### config.mk
export PLATFORM = ihp-sg13g2
export DESIGN_NAME = lw_bridge_reg_slave
export DESIGN_NICKNAME = d
export VERILOG_FILES = /design/src/rtl/lw_bridge_reg_pkg.sv /design/src/rtl/lw_bridge_sync_fifo.sv /design/src/rtl/lw_bridge_reg_slave.sv
export SDC_FILE = /design/constraint.sdc
export NUM_CORES = 1
export LEC_CHECK = 0
export BUFFER_PORTS_ARGS = -buffer_cell sg13g2_buf_1
export CAP_MARGIN = 10
export CORE_MARGIN = 25
export CORE_UTILIZATION = 50
export DETAILED_ROUTE_END_ITERATION = 8
export PLACE_DENSITY = 0.75
export SYNTH_ARGS = -nofsm -noshare
export SYNTH_HDL_FRONTEND = slang
export SYNTH_SLANG_ARGS = --single-unit
### constraint.sdc
create_clock -name clk100_clk -period 2.07 [get_ports clk100_clk]
set_input_delay 0.3105 -clock clk100_clk [delete_from_list [all_inputs] [get_ports clk100_clk]]
set_output_delay 0.3105 -clock clk100_clk [all_outputs]
set_load 0.01 [all_outputs]
### src/rtl/lw_bridge_reg_pkg.sv
// Shared register map, TXSTAT bit positions and helpers for the lightweight-bridge register slave.
package lw_bridge_reg_pkg;

  // Word index decoded from avs_address[4:2].
  typedef enum logic [2:0] {
    REG_ID       = 3'd0,
    REG_SCRATCH  = 3'd1,
    REG_IRQ_PEND = 3'd2,
    REG_IRQ_EN   = 3'd3,
    REG_GP_OUT   = 3'd4,
    REG_GP_IN    = 3'd5,
    REG_TXDATA   = 3'd6,
    REG_TXSTAT   = 3'd7
  } reg_idx_e;

  localparam int TXSTAT_FULL  = 8;
  localparam int TXSTAT_EMPTY = 9;
  localparam int TXSTAT_OVF   = 16;
  localparam int TXSTAT_DERR  = 17;

  localparam logic [31:0] ID_DEFAULT = 32'h504C_4B31;

  // Byte-lane merge used by every RW register.
  function automatic logic [31:0] be_merge(input logic [31:0] old_val,
                                           input logic [31:0] new_val,
                                           input logic [3:0]  be);
    logic [31:0] merged;
    for (int i = 0; i < 4; i++) begin
      merged[8*i +: 8] = be[i] ? new_val[8*i +: 8] : old_val[8*i +: 8];
    end
    return merged;
  endfunction

endpackage

### src/rtl/lw_bridge_sync_fifo.sv
// Single-clock show-ahead FIFO: power-of-2 depth, wrapping pointers and an explicit level counter.
module lw_bridge_sync_fifo #(
  parameter int DEPTH = 8,
  parameter int WIDTH = 32,
  localparam int PTR_W = $clog2(DEPTH),
  localparam int LVL_W = $clog2(DEPTH) + 1
) (
  input  logic             clk,
  input  logic             srst,
  input  logic             push,
  input  logic [WIDTH-1:0] push_data,
  input  logic             pop,
  output logic [WIDTH-1:0] head,
  output logic             full,
  output logic             empty,
  output logic [LVL_W-1:0] level,
  output logic             overflow
);

  logic [WIDTH-1:0] mem [DEPTH];
  logic [PTR_W-1:0] wr_ptr_reg;
  logic [PTR_W-1:0] rd_ptr_reg;
  logic [LVL_W-1:0] level_reg;
  logic             wr_en;
  logic             rd_en;

  assign full     = (level_reg == LVL_W'(DEPTH));
  assign empty    = (level_reg == '0);
  assign level    = level_reg;
  assign wr_en    = push & ~full;
  assign rd_en    = pop & ~empty;
  assign overflow = push & full;
  assign head     = mem[rd_ptr_reg];

  always_ff @(posedge clk) begin
    if (wr_en) begin
      mem[wr_ptr_reg] <= push_data;
    end
  end

  // Pointers wrap naturally because DEPTH is a power of two.
  always_ff @(posedge clk) begin
    if (srst) begin
      wr_ptr_reg <= '0;
      rd_ptr_reg <= '0;
      level_reg  <= '0;
    end else begin
      if (wr_en) wr_ptr_reg <= wr_ptr_reg + 1'b1;
      if (rd_en) rd_ptr_reg <= rd_ptr_reg + 1'b1;
      case ({wr_en, rd_en})
        2'b10:   level_reg <= level_reg + 1'b1;
        2'b01:   level_reg <= level_reg - 1'b1;
        default: level_reg <= level_reg;
      endcase
    end
  end

endmodule

### src/rtl/lw_bridge_reg_slave.sv
// Avalon-MM register slave behind the HPS lightweight bridge: ID/scratch/GP registers,
// edge-triggered IRQ controller and a TX FIFO drained over a valid/ready stream.
module lw_bridge_reg_slave
  import lw_bridge_reg_pkg::*;
#(
  parameter int          ADDR_W     = 18,
  parameter logic [31:0] ID_VALUE   = ID_DEFAULT,
  parameter int          NUM_IRQ    = 8,
  parameter int          FIFO_DEPTH = 8
) (
  input  logic              clk100_clk,
  input  logic              reset_clk100_reset,
  input  logic [ADDR_W-1:0] avs_address,
  input  logic              avs_read,
  input  logic              avs_write,
  input  logic [31:0]       avs_writedata,
  input  logic [3:0]        avs_byteenable,
  input  logic              avs_burstcount,
  input  logic              avs_debugaccess,
  output logic              avs_waitrequest,
  output logic [31:0]       avs_readdata,
  output logic              avs_readdatavalid,
  input  logic [NUM_IRQ-1:0] irq_src_i,
  output logic              irq_o,
  input  logic [31:0]       gp_in,
  output logic [31:0]       gp_out,
  output logic [31:0]       tx_data,
  output logic              tx_valid,
  input  logic              tx_ready
);

  localparam int LVL_W = $clog2(FIFO_DEPTH) + 1;

  logic clk;
  logic srst;
  assign clk  = clk100_clk;
  assign srst = reset_clk100_reset;

  logic unused_ok;
  assign unused_ok = ^{avs_burstcount, avs_debugaccess, avs_address[1:0]};

  logic [31:0]        scratch_reg;
  logic [31:0]        gp_out_reg;
  logic [31:0]        gp_meta_reg;
  logic [31:0]        gp_sync_reg;
  logic [NUM_IRQ-1:0] pend_reg;
  logic [NUM_IRQ-1:0] en_reg;
  logic [NUM_IRQ-1:0] src_prev_reg;
  logic               irq_reg;
  logic               ovf_reg;
  logic               derr_reg;
  logic [31:0]        readdata_reg;
  logic               rdv_reg;

  logic [31:0]        fifo_head;
  logic               fifo_full;
  logic               fifo_empty;
  logic [LVL_W-1:0]   fifo_level;
  logic               fifo_ovf;
  logic               fifo_pop;

  reg_idx_e idx;
  logic     in_map;
  logic     tx_hit;
  logic     wr_acc;
  logic     rd_acc;
  logic     illegal;

  assign idx     = reg_idx_e'(avs_address[4:2]);
  assign in_map  = (avs_address[ADDR_W-1:5] == '0);
  assign tx_hit  = in_map & (idx == REG_TXDATA);

  // Full is the registered flag, so a pop in the same cycle does not release the stall.
  assign avs_waitrequest = srst | (avs_write & tx_hit & fifo_full);
  assign wr_acc  = avs_write & ~avs_waitrequest;
  assign rd_acc  = avs_read & ~avs_write & ~avs_waitrequest;
  assign illegal = avs_read & avs_write & ~avs_waitrequest;

  logic wr_scratch, wr_pend, wr_en_sel, wr_gp, wr_tx, wr_stat;
  assign wr_scratch = wr_acc & in_map & (idx == REG_SCRATCH);
  assign wr_pend    = wr_acc & in_map & (idx == REG_IRQ_PEND);
  assign wr_en_sel  = wr_acc & in_map & (idx == REG_IRQ_EN);
  assign wr_gp      = wr_acc & in_map & (idx == REG_GP_OUT);
  assign wr_tx      = wr_acc & tx_hit;
  assign wr_stat    = wr_acc & in_map & (idx == REG_TXSTAT);

  logic [NUM_IRQ-1:0] rise;
  logic [NUM_IRQ-1:0] pend_next;
  logic               derr_set;
  logic               derr_next;
  logic               ovf_next;

  for (genvar gi = 0; gi < NUM_IRQ; gi++) begin : g_irq_edge
    assign rise[gi] = irq_src_i[gi] & ~src_prev_reg[gi];
  end

  // A fresh edge beats a same-cycle W1C on the same bit.
  assign pend_next = (pend_reg & ~(wr_pend ? avs_writedata[NUM_IRQ-1:0] : '0)) | rise;
  assign derr_set  = ((rd_acc | wr_acc) & ~in_map) | illegal;
  assign derr_next = derr_set | (derr_reg & ~(wr_stat & avs_writedata[TXSTAT_DERR]));
  assign ovf_next  = fifo_ovf | (ovf_reg & ~(wr_stat & avs_writedata[TXSTAT_OVF]));

  logic [31:0] rd_data;
  always_comb begin
    rd_data = '0;
    if (in_map) begin
      case (idx)
        REG_ID:       rd_data = ID_VALUE;
        REG_SCRATCH:  rd_data = scratch_reg;
        REG_IRQ_PEND: rd_data = 32'(pend_reg);
        REG_IRQ_EN:   rd_data = 32'(en_reg);
        REG_GP_OUT:   rd_data = gp_out_reg;
        REG_GP_IN:    rd_data = gp_sync_reg;
        REG_TXDATA:   rd_data = '0;
        REG_TXSTAT: begin
          rd_data[7:0]         = 8'(fifo_level);
          rd_data[TXSTAT_FULL]  = fifo_full;
          rd_data[TXSTAT_EMPTY] = fifo_empty;
          rd_data[TXSTAT_OVF]   = ovf_reg;
          rd_data[TXSTAT_DERR]  = derr_reg;
        end
        default:      rd_data = '0;
      endcase
    end
  end

  always_ff @(posedge clk) begin
    if (srst) begin
      scratch_reg  <= '0;
      gp_out_reg   <= '0;
      gp_meta_reg  <= '0;
      gp_sync_reg  <= '0;
      pend_reg     <= '0;
      en_reg       <= '0;
      src_prev_reg <= '0;
      irq_reg      <= 1'b0;
      ovf_reg      <= 1'b0;
      derr_reg     <= 1'b0;
      readdata_reg <= '0;
      rdv_reg      <= 1'b0;
    end else begin
      if (wr_scratch) scratch_reg <= be_merge(scratch_reg, avs_writedata, avs_byteenable);
      if (wr_gp)      gp_out_reg  <= be_merge(gp_out_reg, avs_writedata, avs_byteenable);
      if (wr_en_sel)  en_reg      <= NUM_IRQ'(be_merge(32'(en_reg), avs_writedata, avs_byteenable));
      gp_meta_reg  <= gp_in;
      gp_sync_reg  <= gp_meta_reg;
      src_prev_reg <= irq_src_i;
      pend_reg     <= pend_next;
      irq_reg      <= |(pend_reg & en_reg);
      ovf_reg      <= ovf_next;
      derr_reg     <= derr_next;
      rdv_reg      <= rd_acc;
      if (rd_acc) readdata_reg <= rd_data;
    end
  end

  lw_bridge_sync_fifo #(
    .DEPTH(FIFO_DEPTH),
    .WIDTH(32)
  ) u_tx_fifo (
    .clk      (clk),
    .srst     (srst),
    .push     (wr_tx),
    .push_data(avs_writedata),
    .pop      (fifo_pop),
    .head     (fifo_head),
    .full     (fifo_full),
    .empty    (fifo_empty),
    .level    (fifo_level),
    .overflow (fifo_ovf)
  );

  // Outputs are forced low while reset is high, even before the first reset edge.
  assign tx_valid          = ~fifo_empty & ~srst;
  assign fifo_pop          = tx_valid & tx_ready;
  assign tx_data           = fifo_head & {32{~srst}};
  assign avs_readdatavalid = rdv_reg & ~srst;
  assign avs_readdata      = readdata_reg & {32{~srst}};
  assign irq_o             = irq_reg & ~srst;
  assign gp_out            = gp_out_reg & {32{~srst}};

endmodule

Word-level counts from Yosys, hierarchy flattened --
Memories as Yosys holds them, arrays and structs flattened. A register that Yosys moved wholly into a read port is not among the register bits. Cells that the tools add are included.
Storage, ports and cells: output and inout bits 100, flip-flop bits (word level) 198, word-level logic and storage cells 125, bits in latches 0, memories 1, bits in writable memories 256, memory bits (read-only) 0, input bits 101
Memories:
- u_tx_fifo.mem | words 8, bits a word 32, rd ports 1, clocked after Yosys merged registers in 1, write ports 1, line lw_bridge_sync_fifo.sv:20 | logic [WIDTH-1:0] mem [DEPTH];
Cells by class: magnitude comparators 0, divide/modulo/power cells 0, shift operators 0, reductions and logical operators 15, add/sub/neg operators 4, bitwise gates (word level) 63, mux-type cells 11, multipliers 0, equality and inequality tests 10
Operators with widths (count):
- $and A32 B32 Y32 | 3
- $pmux W10 S8 | 1
- $pmux W14 S4 | 1
- $and A1 B1 Y1 | 35
- $mux W32 | 1
- $pmux W6 S4 | 1
- $reduce_and A2 Y1 | 9
- $and A8 B8 Y8 | 2
- $not A1 Y1 | 16
- $logic_not A13 Y1 | 1
- $eq A3 B3 Y1 const B | 4
- $pmux W2 S5 | 1
- $mux W8 | 1
- $not A8 Y8 | 1
- $or A8 B8 Y8 | 1
- $pmux W4 S2 | 1
- $reduce_or A8 Y1 | 1
- $add A3 B1 Y3 const B | 2
- $eq A3 B2 Y1 const B | 2
- $mux W3 | 2
- $or A1 B1 Y1 | 5
- $add A4 B1 Y4 const B | 1
- $eq A4 B4 Y1 const B | 1
- $logic_not A4 Y1 | 1
- other kinds (8) | 9

Logic depth before layout (Yosys ltp) --
Gate-level depths: netlist of the first run.
depth in word-level cells 13, gate-level depth with buffers 10, gate-level depth less buffers 5

Cells and area by module --
A second synthesis of the first run with hierarchy kept.
Second synthesis, totals: cells, all modules 1621, area total of the unflattened synthesis 38896.2 um^2
By module, submodules not included:
- lw_bridge_sync_fifo | times used 1, sequential area each 13178.0 um^2, area each 22442.3 um^2, cells each 773
- lw_bridge_reg_slave | times used 1, sequential area each 9209.9 um^2, area each 16453.9 um^2, cells each 848

Least setup slack after synthesis of the first run --
Ideal clock, no wire load.
path kind input to register, from input avs_address[12], to memory u_tx_fifo.mem[4][16], cell stages on the path 8, arrival time 1.447 ns, data required time 1.948 ns, slack 0.500 ns, setup time 0.122 ns, buffers on the path 3, cells stage by stage nor4_2 nand4_1 or4_1 buf_2 nor3_2 buf_4 buf_8 mux2_1
On the way: longest elaborated chain between the ends 11
Ends and longest elaborated chain:
- from (decl) | line lw_bridge_reg_slave.sv:13 | input logic [ADDR_W-1:0] avs_address,
- $logic_not A13 Y1 (*) | line lw_bridge_reg_slave.sv:70 | assign in_map = (avs_address[ADDR_W-1:5] == '0);
- $and A1 B1 Y1 (*) | line lw_bridge_reg_slave.sv:71 | assign tx_hit = in_map & (idx == REG_TXDATA);
- $and A1 B1 Y1 (2 in series) | line lw_bridge_reg_slave.sv:74 | assign avs_waitrequest = srst | (avs_write & tx_hit & fifo_full);
- $or A1 B1 Y1 | line lw_bridge_reg_slave.sv:74
- $not A1 Y1 | line lw_bridge_reg_slave.sv:75 | assign wr_acc = avs_write & ~avs_waitrequest;
- $and A1 B1 Y1 | line lw_bridge_reg_slave.sv:75
- $and A1 B1 Y1 (*) | line lw_bridge_reg_slave.sv:84 | assign wr_tx = wr_acc & tx_hit;
- $and A1 B1 Y1 (*) | line lw_bridge_sync_fifo.sv:30 | assign wr_en = push & ~full;
- $mux W1 (*) | line lw_bridge_sync_fifo.sv:36 | if (wr_en) begin
- $mux W1 (not written as such) (*) | line lw_bridge_sync_fifo.sv:37 | mem[wr_ptr_reg] <= push_data;
- to (decl) | line lw_bridge_sync_fifo.sv:20
Mark *: on every way between the ends. The rest lies on a longest branch, timed or not.

==> results of run 1 <==
## stage by stage
stage          power [mW]  std cells  instance area, µm²
2_1_floorplan        12.8       2163               42300
3_3_place_gp         13.0       2407               43500
3_5_place_dp         13.0       2407               43500
4_1_cts              21.5       2490               47300
5_1_grt              21.9       2490               47300
6_report             21.4       2490               47300
## per-layer routing
| metal | up-vias | GRT usage [%] | part of all wire (%) | wire [µm] |
|---|---|---|---|---|
| Metal3 | 303 | 14.1 | 42 | 32500 |
| Metal5 | - | 0 | 0.13 | 99 |
| Metal1 | 7462 | - | - | - |
| Metal4 | 16 | 0.0789 | 2.4 | 1870 |
| Metal2 | 6555 | 23.4 | 55 | 42300 |
## report_power, final
part | switching, mW | total (mW) | internal [mW]
Sequential | 0.0516 | 12.1 | 12.1
Clock | 2.73 | 8.48 | 5.75
Combinational | 0.475 | 0.803 | 0.328
Total | 3.26 | 21.4 | 18.2
## cells by family after synthesis
| logic type | Yosys count | share of synthesized area [%] |
|---|---|---|
| AND/OR/NAND/NOR | 465 | 10.5 |
| AO/OA/AOI/OAI | 189 | 4.91 |
| buffers and inverters | 205 | 5.62 |
| XOR/XNOR | 6 | 0.224 |
| multiplexers | 384 | 21.3 |
| other | 1 | 0.0186 |
| flip-flops | 457 | 57.5 |
## synthesized netlist by cell type
cell and number:
a21o_1 17, a21oi_1 90, a221oi_1 16, a22oi_1 27, and2_1 8, and4_1 4, buf_1 118, buf_16 12
buf_2 22, buf_4 9, buf_8 12, dfrbpq_1 457, inv_1 32, mux2_1 318, mux4_1 66, nand2_1 100
nand2b_1 86, nand3_1 13, nand3b_1 1, nand4_1 12, nor2_1 39, nor2_2 1, nor2b_1 155, nor3_1 26
nor3_2 3, nor4_1 3, nor4_2 3, o21ai_1 39, or2_1 8, or4_1 3, tiehi 1, xnor2_1 4
xor2_1 2
## critical path, cell delays in order (launching register included)
cell	delay, ns
dfrbpq_1	0.30
buf_2	0.21
buf_2	0.22
mux4_1	0.28
nand2_1	0.05
a21oi_1	0.09
buf_1	0.11
## final cells by class
| type | count | area (µm²) | share of cell area [%] |
|---|---|---|---|
| flip-flops and latches | 457 | 22400 | 47.4 |
| multi-input cells | 1044 | 14400 | 30.4 |
| clock buffers | 82 | 3720 | 7.87 |
| tie cells | 457 | 3320 | 7.02 |
| repair buffers | 417 | 3280 | 6.94 |
| inverters | 32 | 174 | 0.368 |
| clock inverters | 1 | 5.44 | 0.0115 |
## final timing paths
kind,start,to,slack [ns],cells past startpoint
max,register,tx_data[10],0.18,6
min,gp_in[2],gp_meta_reg[2],0.14,2
max reg2reg,u_tx_fifo.level[0],u_tx_fifo.mem[5][1],0.38,6
min reg2reg,gp_meta_reg[20],gp_sync_reg[20],0.26,1
==> impl_results.md, run 1 <==
* Worst rel slew slack at 85.5%
* Startpoint types: register
* Top reg by flops: u_tx_fifo.mem
* CORE AREA at 76800 µm²
* Detailed Routing Iterations Pass 1 at 6
* Period minus WS final at 1.89 ns
* GRT Util Overall at 9.17%
* Unique masters post-synth at 33
* Post-synth top area share at 57.5%
* Commonest non-fill, non-tap cell in the layout: tiehi
* Cts repair resizes at 1
* Pwr/cell area at 453 nW/µm²
* Cell Rows at 73
* Die extent in y at 329 µm
* Area growth syn-to-layout at 21.3%
* Nets at 2585
* Seq/Total Area, Yosys at 57.5%
* Final hold violation count at 0
* VDD IR max at 8.69 mV
* Max Cap Violations at 0
* Syn Area/Cell at 22.8 µm²
* Routed WL at 76800 µm
* Clock root buffer: buf_16
* # fillers at 3639
* Hold buffers post-CTS at 0
* Setup TNS at 0 ns
* Syn Inst Count at 1707
* Maximum clock frequency at 530 MHz
* Max FFs per register at 256
* Routed len/inst at 30.8 µm
* Number of synthesized register bits at 457
* Outcome: finished with violations
* Layout cell share with drive strength beyond 1 at 5.74%
* TAP cells at 0
* Main area contributors after synthesis: dfrbpq_1 57%, mux2_1 15%, mux4_1 6.5%
* CTS clk-pin slew, worst paths at 0.02 ns
* Most frequent cells in the layout: 457 x tiehi, 456 x dfrbpq_1, 364 x buf_1, 318 x mux2_1, 155 x nor2b_1
* Slack of the critical path at 0.184 ns
* DR vias/cell at 5.76
* First-pass GRT wire length at 115000 µm
* Post-CTS Setup Inserts at 0
* DP Wirelength at 59200 µm
* Unrepaired setup endpoints after global routing: no
* IO Pins at 201
* Worst-Margin Slew at 0.362 ns
* Largest net degree at the start of global routing at 17
* 1st-iter DRT viols at 695
* Synth area leader: dfrbpq_1
* Gp weighted congestion at 0.524
* Pins over their fanout limit at 1
* Initial Util at 50.7%
* Yosys warns at 1
* Area of the mapped netlist at 39000 µm²
* Clk Latency, worst-skew pair at 0.32 ns
* H-tree Lvls at 4
* DRC viols at 0
* CTS Sinks at 457
* Min Hold Slack at 0.139 ns
* Critical path class: register to output pin
* Post-layout util at 61.5%
* Pre-CTS WS at 0.0533 ns
* Fin. max-slew vios at 0
* Crit path max fanout at 6
* CTS max path bufs at 3
* Initial antenna violation count at 0
* Vias at 14300
* Req. time, crit path at 1.76 ns
* TritonCTS Buffers at 75
* Number of global-route vias before repair at 15200
* Failing checks: max-fanout violations
* Fin crit share at 91.1%
* CTS tree: done
* Critical path endpoint category: output pin
* Finish-stage setup viols at 0
* Critical path arrival at 1.58 ns
* Die X at 329 µm
* Antenna-violating nets left at 0
* Leakage at 2160 nW
* Number of diodes at 0
* Clock skew at 0.00892 ns
* Port-buffer cells at 196
* Total grt overflow at 0
* Area of the die at 108000 µm²
* Hold Path Class: input pin to register
(Power assumes the default switching activity.)
==> run 2: changes to the inputs <==
--- a/config.mk
+++ b/config.mk
@@ -10,7 +10,9 @@
 export CORE_MARGIN = 25
 export CORE_UTILIZATION = 50
 export DETAILED_ROUTE_END_ITERATION = 8
-export PLACE_DENSITY = 0.75
+export PLACE_DENSITY = 0.78
+export REMOVE_ABC_BUFFERS = 1
+export SETUP_SLACK_MARGIN = 0.3
 export SYNTH_ARGS = -nofsm -noshare
 export SYNTH_HDL_FRONTEND = slang
 export SYNTH_SLANG_ARGS = --single-unit
==> constraint.sdc (replaced) <==
create_clock -name clk100_clk -period 1.6 [get_ports clk100_clk]
set_input_delay 0.24 -clock clk100_clk [delete_from_list [all_inputs] [get_ports clk100_clk]]
set_output_delay 0.24 -clock clk100_clk [all_outputs]
set_load 0.01 [all_outputs]
==> run 2 against run 1 <==
The run still ends with max-fanout violations unresolved; critical path depth increased by 1; clock power increased by 30%; sequential power increased by 30%; clock skew decreased by 0.0035 ns; routed wire length increased by 10%; critical endpoint is now tx_data[16]; largest power group unchanged.
==> impl_results.md, run 2 (synthesis gave the netlist of run 1 again) <==
* Vias at 15200
* VDD IR max at 27.5 mV
* Initial Util at 50.7%
* Detailed Routing Iterations Pass 1 at 5
* Port-buffer cells at 196
* Area growth syn-to-layout at 33.6%
* Total grt overflow at 0
* Clock root buffer: buf_16
* CTS max path bufs at 3
* Critical path class: register to output pin
* Pre-CTS WS at -0.226 ns
* Finish-stage setup viols at 0
* Die X at 329 µm
* # fillers at 3183
* Fin crit share at 94.5%
* Reg2Reg Depth at 9
* Maximum clock frequency at 661 MHz
* H-tree Lvls at 4
* Unrepaired setup endpoints after global routing: yes
* Power, Total at 28.1 mW
* Reg-to-reg endpoint: u_tx_fifo.mem[5][29]
* Die extent in y at 329 µm
* TAP cells at 0
* First-pass GRT wire length at 122000 µm
* Fin. max-slew vios at 0
* Area of the die at 108000 µm²
* Pwr/cell area at 540 nW/µm²
* IO Pins at 201
* Routed WL at 84500 µm
* R2r startpoint: u_tx_fifo.level[3]
* Routed len/inst at 32.3 µm
* CTS clk-pin slew, worst paths at 0.02 ns
* CORE AREA at 76800 µm²
* Cell Rows at 73
* DP Wirelength at 61500 µm
* Crit path max fanout at 8
* DRC viols at 0
* Slack of the critical path at 0.0881 ns
* Number of global-route vias before repair at 15800
* Commonest non-fill, non-tap cell in the layout: tiehi
* 1st-iter DRT viols at 908
* TritonCTS Buffers at 75
* Max FFs per register at 256
* Failing checks: max-fanout violations
* Nets at 2711
* Largest net degree at the start of global routing at 17
* Worst-Margin Slew at 0.281 ns
* Most frequent cells in the layout: 457 x tiehi, 451 x dfrbpq_1, 318 x mux2_1, 286 x buf_1, 133 x buf_16
* Reg2reg setup slack at 0.24 ns
* Gp weighted congestion at 0.532
* Hold Path Class: input pin to register
* Critical path endpoint category: output pin
* Pins over their fanout limit at 1
* DR vias/cell at 5.80
* GRT Util Overall at 9.77%
* Clock skew at 0.00537 ns
* Final hold violation count at 0
* Critical path arrival at 1.27 ns
* Number of diodes at 0
* Period minus WS final at 1.51 ns
* Worst setup endpoint: tx_data[16]
* Hold buffers post-CTS at 0
* Startpoint types: register
* Antenna-violating nets left at 0
* Top reg by flops: u_tx_fifo.mem
* CTS tree: done
* Worst rel slew slack at 88.8%
* Outcome: finished with violations
* Setup TNS at 0 ns
* Max Cap Violations at 0
* Post-layout util at 67.8%
* Clk Latency, worst-skew pair at 0.31 ns
* Req. time, crit path at 1.36 ns
* CTS Sinks at 457
* Initial antenna violation count at 1
* Leakage at 2020 nW
* Layout cell share with drive strength beyond 1 at 17.5%
[run 2: cell types whose count changed in the layout (fill, tap and decap cells not counted), sizes merged]
cell / previous run / this run
buf: 499 / 625
[run 2: where the power goes]
part | switching [mW] | internal [mW]
clock network | 3.56 | 7.44
registers | 0.0504 | 15.6
logic | 0.743 | 0.677
total | 4.36 | 23.8
[run 2: worst min-delay path by stage]
stage / startpoint / endpoint / slack [ns] / cells after the start
floorplan: gp_meta_reg[0] / gp_sync_reg[0] / 0.24 / 1
global placement: gp_meta_reg[2] / gp_sync_reg[2] / 0.25 / 1
detailed placement: gp_meta_reg[0] / gp_sync_reg[0] / 0.25 / 1
CTS: gp_in[24] / gp_meta_reg[24] / 0.02 / 2
global route: gp_in[23] / gp_meta_reg[23] / 0.03 / 2
finish: gp_in[10] / gp_meta_reg[10] / 0.07 / 2
[run 2: what timing repair did]
item	in CTS	in global routing
hold endpoints to repair	0	0
resized for setup	225	180
setup endpoints to repair	356	431
pin swaps	28	28
setup buffers	33	23
gates cloned	0	0
[run 2: cell type report]
type                    instances  area, µm²  share of cell area [%]
clock buffers                  82       3720                    7.14
clock inverters                 1       5.44                  0.0105
inverters                      32        174                   0.335
multi-input cells            1044      14900                    28.6
flip-flops and latches        457      22400                    43.0
tie cells                     457       3320                    6.37
repair buffers                543       7580                    14.6
[run 2: through the flow]
stage | hold slack [ns] | area [µm²] | cells
final | 0.0692 | 52100 | 2616
after detailed placement | 0.250 | 44900 | 2477
after global routing | 0.0255 | 52100 | 2616
after CTS | 0.0230 | 50200 | 2593
after global placement | 0.247 | 44900 | 2477
after floorplan | 0.243 | 40300 | 1990
[run 2: worst max-delay path, cell delays in order, from the launching register on]
cell      delay (ns)
dfrbpq_2        0.20
buf_8           0.11
buf_16          0.09
buf_8           0.08
mux4_1          0.20
nand2_2         0.06
a21oi_2         0.10
buf_2           0.11
[run 2: metal layers]
metal | vias to the layer above | GRT usage, % | routed length (µm)
Metal1 | 7731 | - | -
Metal2 | 7077 | 25.0 | 47000
Metal3 | 353 | 15.0 | 35200
Metal4 | 5 | 0.150 | 2210
Metal5 | - | 0 | 20
==> run 3: changes to the inputs <==
--- a/config.mk
+++ b/config.mk
@@ -5,12 +5,13 @@
 export SDC_FILE = /design/constraint.sdc
 export NUM_CORES = 1
 export LEC_CHECK = 0
+export ABC_AREA = 1
 export BUFFER_PORTS_ARGS = -buffer_cell sg13g2_buf_1
 export CAP_MARGIN = 10
 export CORE_MARGIN = 25
 export CORE_UTILIZATION = 50
 export DETAILED_ROUTE_END_ITERATION = 8
-export PLACE_DENSITY = 0.78
+export PLACE_DENSITY = 0.74
 export REMOVE_ABC_BUFFERS = 1
 export SETUP_SLACK_MARGIN = 0.3
 export SYNTH_ARGS = -nofsm -noshare
==> run 3 against run 2 <==
The run ends with max-fanout violations, negative setup slack unresolved; flip-flop and latch count unchanged; critical path depth up 3; area after synthesis down 0.34%; global-route usage up 1.1 points; clock skew up 0.0022 ns; via count up 37%; critical endpoint is now tx_data[24].
==> impl_results.md, run 3 <==
* Outcome: finished with violations
* Failing checks: max-fanout violations, negative setup slack
* CP top delay family: buffers and inverters
* Seq/Total Area, Yosys at 57.7%
* Cell repeated most along the worst path: o21ai_1
* Critical path arrival at 1.49 ns
* Syn Inst Count at 2274
* CORE AREA at 76700 µm²
* Comb pwr share at 3.3%
* DRC viols at 0
* Fin crit share at 108%
* Detailed Routing Iterations Pass 1 at 5
* Sequential share of power at 56.4%
* Period minus WS final at 1.73 ns
* Hold Path Class: input pin to register
* Psw at 4.38 mW
* CTS tree: done
* Critical path class: register to output pin
* Critical path endpoint category: output pin
* Syn Area/Cell at 17.1 µm²
* Clk Latency, worst-skew pair at 0.32 ns
* Routed WL at 108000 µm
* Gp weighted congestion at 0.548
* Routed length on Metal2 at 54200 µm
* Port-buffer cells at 196
* Area of the mapped netlist at 38800 µm²
* Commonest cells in the netlist: 485 x o21ai_1, 457 x dfrbpq_1, 294 x nand2_1
* Main area contributors after synthesis: dfrbpq_1 58%, o21ai_1 11%, nand2_1 5.5%
* Sw frac at 15.8%
* Clock root buffer: buf_16
* CTS Sinks at 457
* Initial Util at 50.6%
* Crit-path max cell delay at 0.21 ns
* Yosys warns at 1
* Synth area leader: dfrbpq_1
* Vias at 20700
* Uppermost layer routed: Metal5
* Fin. max-slew vios at 0
* Dpl cells at 3080
* Initial antenna violation count at 0
* VDD IR max at 13.3 mV
* Crit path max fanout at 8
* Most frequent cells in the layout: 485 x o21ai_1, 457 x tiehi, 452 x dfrbpq_1, 323 x buf_1, 237 x nand2_2
* Post-layout util at 74.0%
* CTS clk-pin slew, worst paths at 0.03 ns
* Total grt overflow at 0
* Req. time, crit path at 1.36 ns
* CTS max path bufs at 3
* Slack of the critical path at -0.133 ns
* Clock power frac at 40.3%
* Routed len/inst at 32.6 µm
* IO Pins at 201
* Area of the die at 108000 µm²
* Max FFs per register at 256
* Post-synth top flop: dfrbpq_1
* TAP cells at 0
* Buf+Inv Stages, Crit Path at 5
* Unique masters post-synth at 33
* Internal Pwr Total at 23.3 mW
* Fin cells at 3306
* Layout cell share with drive strength beyond 1 at 24.9%
* Unrepaired setup endpoints after global routing: yes
* Worst-Margin Slew at 0.307 ns
* Max Cap Violations at 0
* Largest net degree at the start of global routing at 17
* First-pass GRT wire length at 138000 µm
* Slowest cell on crit path: dfrbpq_2
* Leakage at 1840 nW
* Number of global-route vias before repair at 19100
* Final hold violation count at 0
* Post-synth top area share at 57.7%
* Pins over their fanout limit at 1
* Metal3 wire len at 43500 µm
* Metal4 WL at 10000 µm
* Pre-CTS WS at -0.0910 ns
* Antenna-violating nets left at 0
* Nets at 3401
* Die X at 329 µm
* Min Hold Slack at 0.0690 ns
* Pwr/cell area at 488 nW/µm²
* Startpoint types: register
* Setup TNS at -1.66 ns
* Worst rel slew slack at 87.8%
* Count leader, synth: o21ai_1
* TritonCTS Buffers at 75
* Area growth syn-to-layout at 46.1%
* DP Wirelength at 63100 µm
* Number of diodes at 0
* 1st-iter DRT viols at 1905
* Maximum clock frequency at 577 MHz
* Commonest non-fill, non-tap cell in the layout: o21ai_1
* Clock skew at 0.00761 ns
* Number of synthesized register bits at 457
* Top reg by flops: u_tx_fifo.mem
* Die extent in y at 329 µm
* Cell Rows at 73
* DR vias/cell at 6.27
* CP Cell Sequence: inv_4 -> buf_16 -> buf_8 -> buf_2 -> a21oi_2 -> o21ai_1 -> o21ai_1 -> o21ai_1 -> a21oi_1 -> buf_2
* H-tree Lvls at 4
* GRT Util Overall at 10.9%
* # fillers at 2790
* Finish-stage setup viols at 30
run 3: changes by cell type after synthesis, moves of 41 or more:
cell,change
o21ai_1,+446
nor2b_1,-41
mux4_1,-66
nor2_1,+91
buf_1,-41
nand2_1,+194
a21oi_1,+128
mux2_1,-286
inv_1,+147
nand2b_1,-45
run 3: final cells by class:
cell class / instances / area, µm² / share of cell area [%]
Tie cell: 457 / 3320 / 5.85
Timing Repair Buffer: 673 / 11800 / 20.9
Clock inverter: 1 / 5.44 / 0.00959
Clock buffer: 82 / 3720 / 6.56
Sequential cell: 457 / 22400 / 39.5
Inverter: 189 / 1110 / 1.96
Multi-Input combinational cell: 1447 / 14300 / 25.3
run 3: cells by family after synthesis:
| logic type | Yosys count | share of synthesized area [%] |
|---|---|---|
| mux | 32 | 1.50 |
| other cells | 1 | 0.0187 |
| flops | 457 | 57.7 |
| compound gates | 780 | 18.8 |
| buf+inv | 369 | 8.97 |
| xor+xnor | 3 | 0.112 |
| simple gates | 632 | 13.0 |
run 3: power by group through the flow:
| stage | Clock (mW) | Sequential, mW | Combinational, mW |
|---|---|---|---|
| CTS | 11.0 | 15.6 | 0.783 |
| finish | 11.2 | 15.6 | 0.923 |
| detailed placement | 0 | 15.7 | 0.726 |
| global placement | 0 | 15.7 | 0.711 |
| floorplan | 0 | 15.7 | 0.398 |
| global route | 11.5 | 15.6 | 1.01 |
run 3: routing by layer:
| layer | track usage [%] | vias to the layer above |
|---|---|---|
| Metal5 | 0 | - |
| Metal4 | 0.350 | 20 |
| Metal2 | 27.7 | 9842 |
| Metal3 | 16.6 | 1319 |
| Metal1 | - | 9559 |
run 3: path summary, 6_finish.rpt:
kind / from / to / slack [ns] / cells past startpoint
hold / removal: gp_in[21] / gp_meta_reg[21] / 0.07 / 2
setup reg to reg: u_tx_fifo.level[0] / u_tx_fifo.mem[2][23] / 0.05 / 12
hold reg to reg: gp_meta_reg[5] / gp_sync_reg[5] / 0.25 / 1
setup / recovery: register / tx_data[24] / -0.13 / 10
run 3: timing repair:
item	4_1_cts	5_1_grt
hold buffers	0	0
gates resized for setup	466	417
pin swaps	50	71
setup buffers	60	83
endpoints found under the setup margin	445	434
run 3: metrics by stage:
stage / cell area [µm²] / total power, mW
floorplan: 39700 / 16.1
global placement: 45000 / 16.5
detailed placement: 45000 / 16.5
CTS: 52500 / 27.5
global route: 56700 / 28.2
finish: 56700 / 27.7
run 3: worst register-to-register path: stages, from the launching register on:
cell and delay, ns:
dfrbpq_2 0.20, nor3_2 0.05, nand3_1 0.06, buf_1 0.08, nand4_1 0.10, buf_4 0.14
buf_8 0.09, inv_8 0.03, nand4_1 0.17, buf_8 0.17, buf_16 0.10, buf_16 0.08
o21ai_1 0.13
